==> src/rtl/interval_timer_ctrl.sv <==
// interval_timer_ctrl
//   Sequencer for an external up-counter that produces a train of equal
//   periods. On start it latches a preload value P and a repetition count.
//   It loads the counter once, then lets it count up to all ones. Each
//   terminal count produces a tick. The counter is reloaded for the next
//   repetition, or the sequence finishes with a done pulse.
//   A repetition count of 0 runs until stop.
//
// Parameters
//   CNT_W      width of the external counter, period_in and ctr_in
//   REP_W      width of reps_in and rep_left
//
// Ports
//   clk        rising-edge clock
//   rst        asynchronous active-low reset
//   start      begin a sequence (honoured in IDLE only)
//   stop       abort the sequence from LOAD or RUN
//   pause      freeze counting while in RUN
//   period_in  preload value P
//   reps_in    number of periods, 0 = continuous
//   tcount     terminal-count flag from the counter (count is all ones)
//   ctr_in     preload value driven to the counter
//   ctr_ld     counter load enable
//   ctr_cnt    counter count enable
//   busy       high in LOAD and RUN
//   tick       one-cycle pulse after each completed period
//   done       one-cycle pulse on normal completion
//   rep_left   repetitions still to run
module interval_timer_ctrl #(
  parameter int CNT_W = 4,
  parameter int REP_W = 4
) (
  input  logic             clk,
  input  logic             rst,
  input  logic             start,
  input  logic             stop,
  input  logic             pause,
  input  logic [CNT_W-1:0] period_in,
  input  logic [REP_W-1:0] reps_in,
  input  logic             tcount,
  output logic [CNT_W-1:0] ctr_in,
  output logic             ctr_ld,
  output logic             ctr_cnt,
  output logic             busy,
  output logic             tick,
  output logic             done,
  output logic [REP_W-1:0] rep_left
);

  typedef enum logic [1:0] {
    IDLE = 2'd0,
    LOAD = 2'd1,
    RUN  = 2'd2,
    DONE = 2'd3
  } state_t;

  state_t           state_q, state_d;
  logic [CNT_W-1:0] ctr_in_q, ctr_in_d;
  logic [REP_W-1:0] rep_left_q, rep_left_d;
  logic             tick_q, tick_d;

  // State registers. Reset is asynchronous, so every output derived from
  // these registers drops without waiting for a clock edge.
  always_ff @(posedge clk or negedge rst) begin
    if (!rst) begin
      state_q    <= IDLE;
      ctr_in_q   <= '0;
      rep_left_q <= '0;
      tick_q     <= 1'b0;
    end else begin
      state_q    <= state_d;
      ctr_in_q   <= ctr_in_d;
      rep_left_q <= rep_left_d;
      tick_q     <= tick_d;
    end
  end

  // Next-state and counter-control logic.
  // In RUN, rep_left can only be 0 when the sequence was started with
  // reps_in = 0, because the last finite repetition leaves RUN as it
  // clears rep_left. This makes rep_left = 0 the continuous-mode flag.
  // The tick is registered, so it appears in the cycle after the terminal
  // count. On the last repetition that cycle is DONE, which makes the
  // final tick and done coincide.
  always_comb begin
    state_d    = state_q;
    ctr_in_d   = ctr_in_q;
    rep_left_d = rep_left_q;
    tick_d     = 1'b0;
    ctr_ld     = 1'b0;
    ctr_cnt    = 1'b0;

    unique case (state_q)
      IDLE: begin
        if (start) begin
          ctr_in_d   = period_in;
          rep_left_d = reps_in;
          state_d    = LOAD;
        end
      end

      LOAD: begin
        if (stop) begin
          state_d = IDLE;
        end else begin
          ctr_ld  = 1'b1;
          state_d = RUN;
        end
      end

      RUN: begin
        if (stop) begin
          state_d = IDLE;
        end else if (pause) begin
          state_d = RUN;
        end else if (!tcount) begin
          ctr_cnt = 1'b1;
        end else begin
          tick_d = 1'b1;
          if (rep_left_q == '0) begin
            ctr_ld = 1'b1;
          end else if (rep_left_q > REP_W'(1)) begin
            ctr_ld     = 1'b1;
            rep_left_d = rep_left_q - REP_W'(1);
          end else begin
            rep_left_d = '0;
            state_d    = DONE;
          end
        end
      end

      DONE: begin
        state_d = IDLE;
      end

      default: begin
        state_d = IDLE;
      end
    endcase
  end

  assign ctr_in   = ctr_in_q;
  assign rep_left = rep_left_q;
  assign tick     = tick_q;
  assign done     = (state_q == DONE);
  assign busy     = (state_q == LOAD) || (state_q == RUN);

endmodule

==> config.mk <==
export PLATFORM = ihp-sg13g2
export DESIGN_NAME = interval_timer_ctrl
export DESIGN_NICKNAME = d
export VERILOG_FILES = /design/src/rtl/interval_timer_ctrl.sv
export SDC_FILE = /design/constraint.sdc
export NUM_CORES = 1
export LEC_CHECK = 0
export ABC_AREA = 1
export BUFFER_PORTS_ARGS = -buffer_cell sg13g2_buf_2
export CORE_AREA = 20 20 83 86
export DETAILED_ROUTE_END_ITERATION = 8
export DIE_AREA = 0 0 103 106
export GPL_TIMING_DRIVEN = 0
export PLACE_DENSITY = 0.56
export REMOVE_ABC_BUFFERS = 1
export SKIP_LAST_GASP = 1
export SLEW_MARGIN = 10
export SYNTH_ARGS = -nofsm -noshare
export SYNTH_HDL_FRONTEND = slang
export SYNTH_SLANG_ARGS = --single-unit
==> constraint.sdc <==
create_clock -name clk -period 2.1 [get_ports clk]
set_input_delay 0.21 -clock clk [delete_from_list [all_inputs] [get_ports clk]]
set_output_delay 0.21 -clock clk [all_outputs]
set_load 0.03 [all_outputs]
==> results of run 1 <==
[registers in the layout, summed over array words and instances (netlist names)]
name      count
ctr_in        4
rep_left      4
tick          1
state_q       2
[Yosys cell counts (all sizes together)]
| cell | count | share of area, % |
|---|---|---|
| nand2 | 28 | 19 |
| dfrbpq | 11 | 48 |
| inv | 11 | 5.9 |
| nand3 | 8 | 6.5 |
| mux2 | 4 | 6.5 |
| nor2 | 3 | 2.3 |
| o21ai | 3 | 2.4 |
| a21oi | 2 | 1.6 |
| nor2b | 2 | 1.6 |
| nor3 | 2 | 1.6 |
| xnor2 | 2 | 2.6 |
| buf | 1 | 0.65 |
| nor4 | 1 | 0.98 |
[logic make-up after synthesis]
group,Yosys count,share of synthesized area (%)
flip-flops,11,48.4
multiplexers,4,6.51
AND/OR/NAND/NOR,44,31.9
AO/OA/AOI/OAI,5,4.07
XOR/XNOR,2,2.61
buffers and inverters,12,6.51
[worst min path at each step]
stage                   start    endpoint  slack (ps)  depth (start not counted)
global placement    ctr_in[3]   ctr_in[3]         310                          1
detailed placement  ctr_in[3]   ctr_in[3]         310                          1
finish                   stop  state_q[1]         160                          2
floorplan                stop  state_q[1]         260                          1
CTS                      stop  state_q[1]         150                          2
global route             stop  state_q[1]         150                          2
[report_power, final]
| group | internal, µW | total (µW) | switching [µW] |
|---|---|---|---|
| clock | 29.9 | 70.4 | 40.4 |
| sequential | 407 | 464 | 57.6 |
| combinational | 150 | 376 | 227 |
| total | 586 | 911 | 325 |
[cells in the final DEF (no fill, tap or decap), drive strengths merged]
cell,Yosys,routed
a21oi,2,2
buf,1,31
dfrbpq,11,11
inv,11,12
mux2,4,4
nand2,28,28
nand3,8,8
nor2,3,3
nor2b,2,2
nor3,2,2
nor4,1,1
o21ai,3,3
xnor2,2,2
[per-stage QoR]
stage | cells | power (µW) | utilization [%]
6_report | 109 | 911 | 36.8
5_1_grt | 109 | 970 | 36.8
4_1_cts | 109 | 924 | 36.8
3_5_place_dp | 105 | 855 | 36.0
3_3_place_gp | 103 | 839 | 35.6
2_1_floorplan | 77 | 716 | -
[per-layer routing]
metal	global-route usage [%]	routed length, µm	up-vias
Metal4	0	13	0
Metal5	0	0	-
Metal3	5.27	1190	6
Metal2	8.28	1200	256
Metal1	-	-	317
[cell type report]
class | instances | area share [%]
inverters | 11 | 4.70
clock inverters | 1 | 0.392
flip-flops and latches | 11 | 38.8
clock buffers | 3 | 1.96
repair buffers | 28 | 18.0
multi-input cells | 55 | 36.2
[worst reg2reg max path, stage by stage, from the launching register on]
cell and delay (ps):
dfrbpq_1 230, inv_4 50, nand2_2 120, nor2_2 130, nand3_1 210, nand2_2 90
nand2_1 60, nand2_1 30
==> impl_metrics.json, run 1 <==
{
  "layout.nets": 124,
  "postSynthCellCount": 78,
  "antenna_found_initial": 0,
  "port_buffers": 26,
  "die_w_um": 103,
  "crit_end": "ctr_ld",
  "via_count": 579,
  "fin_ws_ps": 852,
  "drt-total-wl_um": 2410,
  "worstMarginPinSlew_ps": 219,
  "cp-start-kind": "register",
  "avgViaCountPerCell": 5.31,
  "setup_violations": 0,
  "routedWlPerCell_um": 22.1,
  "hp-class": "in2reg",
  "cts_setup_buffers": 0,
  "core_mm2": 0.00377,
  "clk_pin_slew_ps": 60,
  "worst_setup_path_end_kind": "output pin",
  "cp_data_arrival_time_ps": 1040,
  "stdcell_area_mm2": 0.00139,
  "clock_skew_ps": 4.99,
  "start_util_pct": 29.5,
  "grt_usage_pct": 3.28,
  "grt_pass1_wl_um": 3870,
  "ys_types": 16,
  "regArea_um2": 539,
  "power.density_mw_per_mm2": 656,
  "tns_ps": 0,
  "drc": 0,
  "reg2reg_depth": 7,
  "placed_area_mm2": 0.00136,
  "fmax_mhz": 802,
  "r2r-start": "state_q[0]",
  "yosysSeqAreaShare_pct": 48.4,
  "crit_cells": 6,
  "path_cells": "inv_4, nand2_2, nor2_2, nand2_1, o21ai_1, buf_2",
  "period_minus_slack_ps": 1250,
  "status": "complete, no violations",
  "io_pins": 27,
  "first_global_vias": 611,
  "dp_slack_ps": 1040,
  "cts_resized": 0,
  "slowest_delay_ps": 230,
  "clock-sinks": 11,
  "cts-root-buf": "buf_2",
  "hpwl_um": 2100,
  "cts_made_buffers": 3,
  "row_count": 16,
  "syn_avg_cell_area_um2": 14.3,
  "cp-startpoint": "state_q[0]",
  "die_y_um": 106,
  "multiInputGateArea_um2": 503,
  "ir_drop_uv": 2800,
  "grt_setup_unrepaired": "false",
  "antenna_left": 0,
  "overflow": 0,
  "gp_congestion": 0.509,
  "regToRegEndpoint": "rep_left[2]",
  "clockBufferDepth": 2,
  "hold-worst-slack_ps": 158,
  "syn_to_final_growth_pct": 24.8,
  "maxCapViolCount": 0,
  "crit_buf_inv": 2,
  "path_max_fanout": 8,
  "dr.pass1.iters": 4,
  "slew_viol_final": 0,
  "fin_crit_sh_pct": 59.4,
  "reg2reg_slack_ps": 1060,
  "n_fill_cell": 263,
  "yosys_register_bits": 11,
  "crit_required_ps": 1890,
  "hold_viol": 0,
  "worst_path_dominant_cell_family": "simple AND/OR/NAND/NOR gates",
  "hold_buffers": 0,
  "drive_above_1_share_pct": 30.3,
  "drv_fanout": 0,
  "grt_max_degree": 9,
  "critical_path.slowest_cell": "dfrbpq_1",
  "crit_type": "reg2out",
  "nWellTaps": 0,
  "netlist_area_mm2": 0.00111,
  "dieArea_mm2": 0.0109,
  "cts_tree": "done",
  "htree_num_levels": 1,
  "dr.first_iter.drc_count": 39,
  "p_leak_uw": 0.153,
  "slew_headroom_pct": 91.3,
  "ys.warnings.count": 1,
  "diodes": 0,
  "clock_latency_ps": 160
}
Power figures use the tool's default switching activity.
==> inputs of run 2 (changes only) <==
--- a/config.mk
+++ b/config.mk
@@ -11,7 +11,7 @@
 export DETAILED_ROUTE_END_ITERATION = 8
 export DIE_AREA = 0 0 103 106
 export GPL_TIMING_DRIVEN = 0
-export PLACE_DENSITY = 0.56
+export PLACE_DENSITY = 0.58
 export REMOVE_ABC_BUFFERS = 1
 export SKIP_LAST_GASP = 1
 export SLEW_MARGIN = 10
==> constraint.sdc (replaced) <==
create_clock -name clk -period 1.05 [get_ports clk]
set_input_delay 0.105 -clock clk [delete_from_list [all_inputs] [get_ports clk]]
set_output_delay 0.105 -clock clk [all_outputs]
set_load 0.03 [all_outputs]
==> impl_metrics.json, run 2 (same netlist as run 1, synthesis figures left out) <==
{
  "nWellTaps": 0,
  "crit_type": "reg2out",
  "port_buffers": 26,
  "die_w_um": 103,
  "hpwl_um": 2000,
  "dieArea_mm2": 0.0109,
  "grt_max_degree": 9,
  "ir_drop_uv": 4470,
  "drive_above_1_share_pct": 31.6,
  "maxCapViolCount": 0,
  "fin_ws_ps": 62.8,
  "drt-total-wl_um": 2510,
  "slew_headroom_pct": 91.0,
  "dr.first_iter.drc_count": 32,
  "htree_num_levels": 1,
  "cts-root-buf": "buf_2",
  "layout_common_cells": "29 x buf_2, 25 x nand2_1, 11 x inv_1",
  "grt_pass1_wl_um": 3870,
  "clock_skew_ps": 5.12,
  "fmax_mhz": 1010,
  "overflow": 0,
  "crit_required_ps": 940,
  "placed_area_mm2": 0.00136,
  "dr_wl_metal3_um": 1220,
  "clock_latency_ps": 160,
  "p_total_uw": 1860,
  "path_cells": "inv_4, nand2_2, nor2_2, nand2_2, o21ai_1, buf_2",
  "cts_made_buffers": 3,
  "worstMarginPinSlew_ps": 226,
  "cp-start-kind": "register",
  "dr.pass1.iters": 4,
  "routedWlPerCell_um": 21.4,
  "slowest_delay_ps": 220,
  "antenna_found_initial": 0,
  "stdcell_area_mm2": 0.00147,
  "first_global_vias": 618,
  "via_count": 617,
  "slew_viol_final": 0,
  "cp_data_arrival_time_ps": 880,
  "status": "complete, no violations",
  "r2r-start": "state_q[0]",
  "antenna_left": 0,
  "utilization_pct": 38.8,
  "clockBufferDepth": 2,
  "dp_slack_ps": 18.5,
  "row_count": 16,
  "syn_to_final_growth_pct": 31.6,
  "metal4_length_um": 24,
  "diodes": 0,
  "worst_setup_path_end_kind": "output pin",
  "hp-class": "in2reg",
  "period_minus_slack_ps": 987,
  "avgViaCountPerCell": 5.27,
  "drv_fanout": 0,
  "drc": 0,
  "crit_end": "ctr_ld",
  "cts_tree": "done",
  "io_pins": 27,
  "reg2reg_depth": 10,
  "setup_violations": 0,
  "clk_pin_slew_ps": 60,
  "power.density_mw_per_mm2": 1270,
  "core_mm2": 0.00377,
  "cpMostUsedCell": "nand2_2",
  "hold_viol": 0,
  "cp-startpoint": "state_q[0]",
  "die_y_um": 106,
  "grt_usage_pct": 3.31,
  "gp_congestion": 0.525,
  "final_common_cell": "buf_2",
  "start_util_pct": 29.5,
  "layout.nets": 132,
  "p_leak_uw": 0.148,
  "fin_crit_sh_pct": 94.0,
  "clock-sinks": 11,
  "path_max_fanout": 5,
  "reg2reg_slack_ps": 90,
  "drt-metal2-wl_um": 1270,
  "critical_path.slowest_cell": "dfrbpq_2",
  "regToRegEndpoint": "tick",
  "grt_setup_unrepaired": "true"
}
[run 2: cell types whose count changed in the layout (fill, tap and decap cells not counted), sizes merged]
cell,change
buf,+8
[run 2: area by class of cell]
cell class                      count  area [µm²]
Timing Repair Buffer               36         308
Fill cell                         260        2310
Clock buffer                        3        27.2
Inverter                           11        65.3
Multi-Input combinational cell     55         517
Clock inverter                      1        5.44
Sequential cell                    11         543
[run 2: critical path, delay by kind of cell (launching register included)]
family / cells / cell delay [ps]
and+or+nand+nor: 3 / 250
DFF: 1 / 220
AOI/OAI and AO/OA: 1 / 90
buffers and inverters: 2 / 170
[run 2: layer usage]
layer	GRT usage, %	vias up	part of all wire [%]
Metal5	0	-	0
Metal4	0	0	0.96
Metal3	5.23	6	49
Metal2	8.51	278	50
Metal1	-	333	-
[run 2: how the worst min path moves through the flow]
stage / cells past startpoint / startpoint / end / slack (ps)
after global placement: 2 / stop / state_q[1] / 230
after CTS: 2 / stop / state_q[1] / 50
after floorplan: 1 / stop / state_q[1] / 160
after detailed placement: 2 / stop / state_q[1] / 230
after global routing: 2 / stop / state_q[1] / 40
final: 2 / stop / state_q[1] / 50
[run 2: per-stage QoR]
| step | std cells | hold WS (ps) | TNS (ps) |
|---|---|---|---|
| floorplan | 77 | 158 | 0 |
| global placement | 103 | 225 | 0 |
| detailed placement | 105 | 231 | 0 |
| CTS | 110 | 48.4 | 0 |
| global route | 117 | 40.2 | -23.2 |
| finish | 117 | 53.6 | 0 |
[run 2: timing repair]
item,in CTS,in global routing
setup buffers,1,7
hold buffers,0,0
pin swaps,0,3
resized for setup,3,1
endpoints found under the setup margin,5,3
[run 2: where the power goes]
part	internal [µW]	switching [µW]	total [µW]
Combinational	318	459	777
Clock	59.8	82.3	142
Sequential	819	124	943
==> inputs of run 3 (changes only) <==
==> config.mk (replaced) <==
export PLATFORM = ihp-sg13g2
export DESIGN_NAME = interval_timer_ctrl
export DESIGN_NICKNAME = d
export VERILOG_FILES = /design/src/rtl/interval_timer_ctrl.sv
export SDC_FILE = /design/constraint.sdc
export NUM_CORES = 1
export LEC_CHECK = 0
export BUFFER_PORTS_ARGS = -buffer_cell sg13g2_buf_2
export CELL_PAD_IN_SITES_DETAIL_PLACEMENT = 2
export CELL_PAD_IN_SITES_GLOBAL_PLACEMENT = 2
export CORE_AREA = 20 20 86 89
export DETAILED_ROUTE_END_ITERATION = 8
export DIE_AREA = 0 0 106 109
export GPL_TIMING_DRIVEN = 0
export PLACE_DENSITY = 0.76
export REMOVE_ABC_BUFFERS = 1
export SLEW_MARGIN = 10
export SYNTH_ARGS = -nofsm -noshare
export SYNTH_HDL_FRONTEND = slang
export SYNTH_SLANG_ARGS = --single-unit
==> impl_metrics.json, run 3 <==
{
  "status": "complete, no violations",
  "p_leak_uw": 0.177,
  "metal4_length_um": 20,
  "fmax_mhz": 970,
  "critical_path.slowest_cell": "dfrbpq_2",
  "globalRoutemetal2Util_pct": 9.52,
  "drt-metal2-wl_um": 1840,
  "start_util_pct": 25.3,
  "cts_made_buffers": 3,
  "fin_crit_sh_pct": 98.2,
  "pwr-share-clk_pct": 11.4,
  "regToRegEndpoint": "rep_left[0]",
  "dr.first_iter.drc_count": 14,
  "p_comb_share_pct": 30.0,
  "path_max_fanout": 5,
  "maxCapViolCount": 0,
  "drt-total-wl_um": 3220,
  "avgViaCountPerCell": 5.90,
  "postSynthCellCount": 63,
  "port_buffers": 26,
  "drive_above_1_share_pct": 36.6,
  "overflow": 0,
  "synth_commonest_cells": "11 x dfrbpq_1, 5 x nand2_1, 5 x o21ai_1",
  "reg2reg_depth": 5,
  "syn_avg_cell_area_um2": 17.0,
  "hp-class": "in2reg",
  "io_pins": 27,
  "crit_type": "reg2out",
  "final_common_cell": "buf_2",
  "gp_congestion": 0.485,
  "first_global_vias": 632,
  "cts-root-buf": "buf_2",
  "htree_num_levels": 1,
  "diodes": 0,
  "yosysSeqAreaShare_pct": 50.4,
  "r2r-start": "rep_left[0]",
  "crit_end": "ctr_ld",
  "slew_viol_final": 0,
  "via_count": 596,
  "cts_tree": "done",
  "fin_ws_ps": 19.0,
  "grt_max_degree": 9,
  "ys_top_cells_by_area": "dfrbpq_1 50%, mux2_1 6.8%, o21ai_1 4.2%",
  "yosys_register_bits": 11,
  "yosysTopAreaCell": "dfrbpq_1",
  "ys.warnings.count": 1,
  "power.density_mw_per_mm2": 910,
  "grtUsagemetal4_pct": 0,
  "dieArea_mm2": 0.0116,
  "hold_buffers": 0,
  "synth_ff_type": "dfrbpq_1",
  "nWellTaps": 0,
  "synth.most_common_cell": "dfrbpq_1",
  "worst_setup_path_end_kind": "output pin",
  "syn_to_final_growth_pct": 34.1,
  "hpwl_um": 2380,
  "grt_pass1_wl_um": 4590,
  "netSwitchingFraction_pct": 29.4,
  "synth.top_cell.area_share_pct": 50.4,
  "hold_viol": 0,
  "period_minus_slack_ps": 1030,
  "layout_common_cells": "29 x buf_2, 7 x dfrbpq_1, 6 x buf_1",
  "drv_fanout": 0,
  "cp_data_arrival_time_ps": 930,
  "ir_drop_uv": 4670,
  "use_metal3_pct": 5.56,
  "grt_usage_pct": 3.67,
  "p_sw_uw": 383,
  "path_cells": "nor2b_2, buf_8, nand4_1, a21oi_1, buf_2",
  "cp-startpoint": "state_q[1]",
  "antenna_found_initial": 0,
  "routedWlPerCell_um": 31.9,
  "clock_skew_ps": 2.86,
  "ys_types": 23,
  "seq_power_share_pct": 58.7,
  "slew_headroom_pct": 90.9,
  "clock-sinks": 11,
  "dr_wl_metal3_um": 1360,
  "slowest_delay_ps": 220,
  "die_w_um": 106,
  "clock_latency_ps": 160,
  "core_mm2": 0.00423,
  "dr.pass1.iters": 4,
  "dp_slack_ps": -122,
  "layout.nets": 116,
  "reg2reg_slack_ps": 30,
  "clk_pin_slew_ps": 60,
  "busiest_layer": "Metal2",
  "setup_violations": 0,
  "crit_required_ps": 940,
  "antenna_left": 0,
  "die_y_um": 109,
  "worstMarginPinSlew_ps": 228,
  "p_int_uw": 921,
  "p_total_uw": 1300,
  "clockBufferDepth": 2,
  "cp-start-kind": "register",
  "row_count": 17,
  "drc": 0,
  "netlist_area_mm2": 0.00107,
  "grt_setup_unrepaired": "true"
}
## run 3: changes by cell type in the layout (fill, tap and decap cells not counted), sizes merged, moves of 3 or more
cell / delta
inv: -7
nand3: -8
and2: +3
nand2b: +3
nand4: +3
a22oi: +3
nand2: -23
## run 3: kinds of logic after synthesis
group                  synth area share [%]
buffers and inverters                  2.72
muxes                                  6.79
and+or+nand+nor                        27.3
DFF                                    50.4
AOI/OAI and AO/OA                      12.7
## run 3: repair_timing
item / in CTS / in global routing
pin swaps: 2 / 1
setup buffers: 2 / 5
cloned: 0 / 0
hold endpoints to repair: 0 / 0
resized for setup: 4 / 3
setup endpoints to repair: 7 / 5
## run 3: metrics by stage
| step | hold slack, ps | std cells | utilization, % | setup TNS, ps | area (µm²) |
|---|---|---|---|---|---|
| final | 69.3 | 101 | 33.9 | 0 | 1430 |
| after global routing | 69.9 | 101 | 33.9 | -86.4 | 1430 |
| after CTS | 67.1 | 96 | 32.8 | 0 | 1380 |
| after detailed placement | 247 | 90 | 31.0 | -389 | 1310 |
| after global placement | 243 | 88 | 30.7 | -39.5 | 1300 |
| after floorplan | 158 | 62 | - | 0 | 1060 |
## run 3: worst min path at each step
stage                  to  cells after the start  slack [ps]  startpoint
2_1_floorplan  state_q[1]                      1         160        stop
3_3_place_gp   state_q[1]                      2         240        stop
3_5_place_dp   state_q[1]                      2         250        stop
4_1_cts        state_q[1]                      2          70        stop
5_1_grt        state_q[1]                      2          70        stop
6_report       state_q[1]                      2          70        stop
## run 3: final cells by class
cell class / count / area, µm²
clock buffer: 3 / 27.2
sequential: 11 / 546
inverter: 4 / 21.8
multi-input combinational: 47 / 501
clock inverter: 1 / 5.44
fill: 306 / 2790
timing repair buffer: 35 / 332
## run 3: critical path: cells and delay by family, from the launching register on
kind	cells	cell delay [ps]
compound gates	1	100
simple gates	2	220
flops	1	220
buf+inv	2	230
## run 3: power groups by stage
stage	Sequential [µW]	Clock, µW	Combinational, µW
6_report	765	148	391
5_1_grt	775	162	426
4_1_cts	758	152	384
3_5_place_dp	765	0	368
3_3_place_gp	757	0	358
2_1_floorplan	820	0	156
## run 3: per-layer routing
metal	up-vias	share of wire, %
Metal1	313	-
Metal2	281	57
Metal3	2	42
Metal4	0	0.62
Metal5	-	0
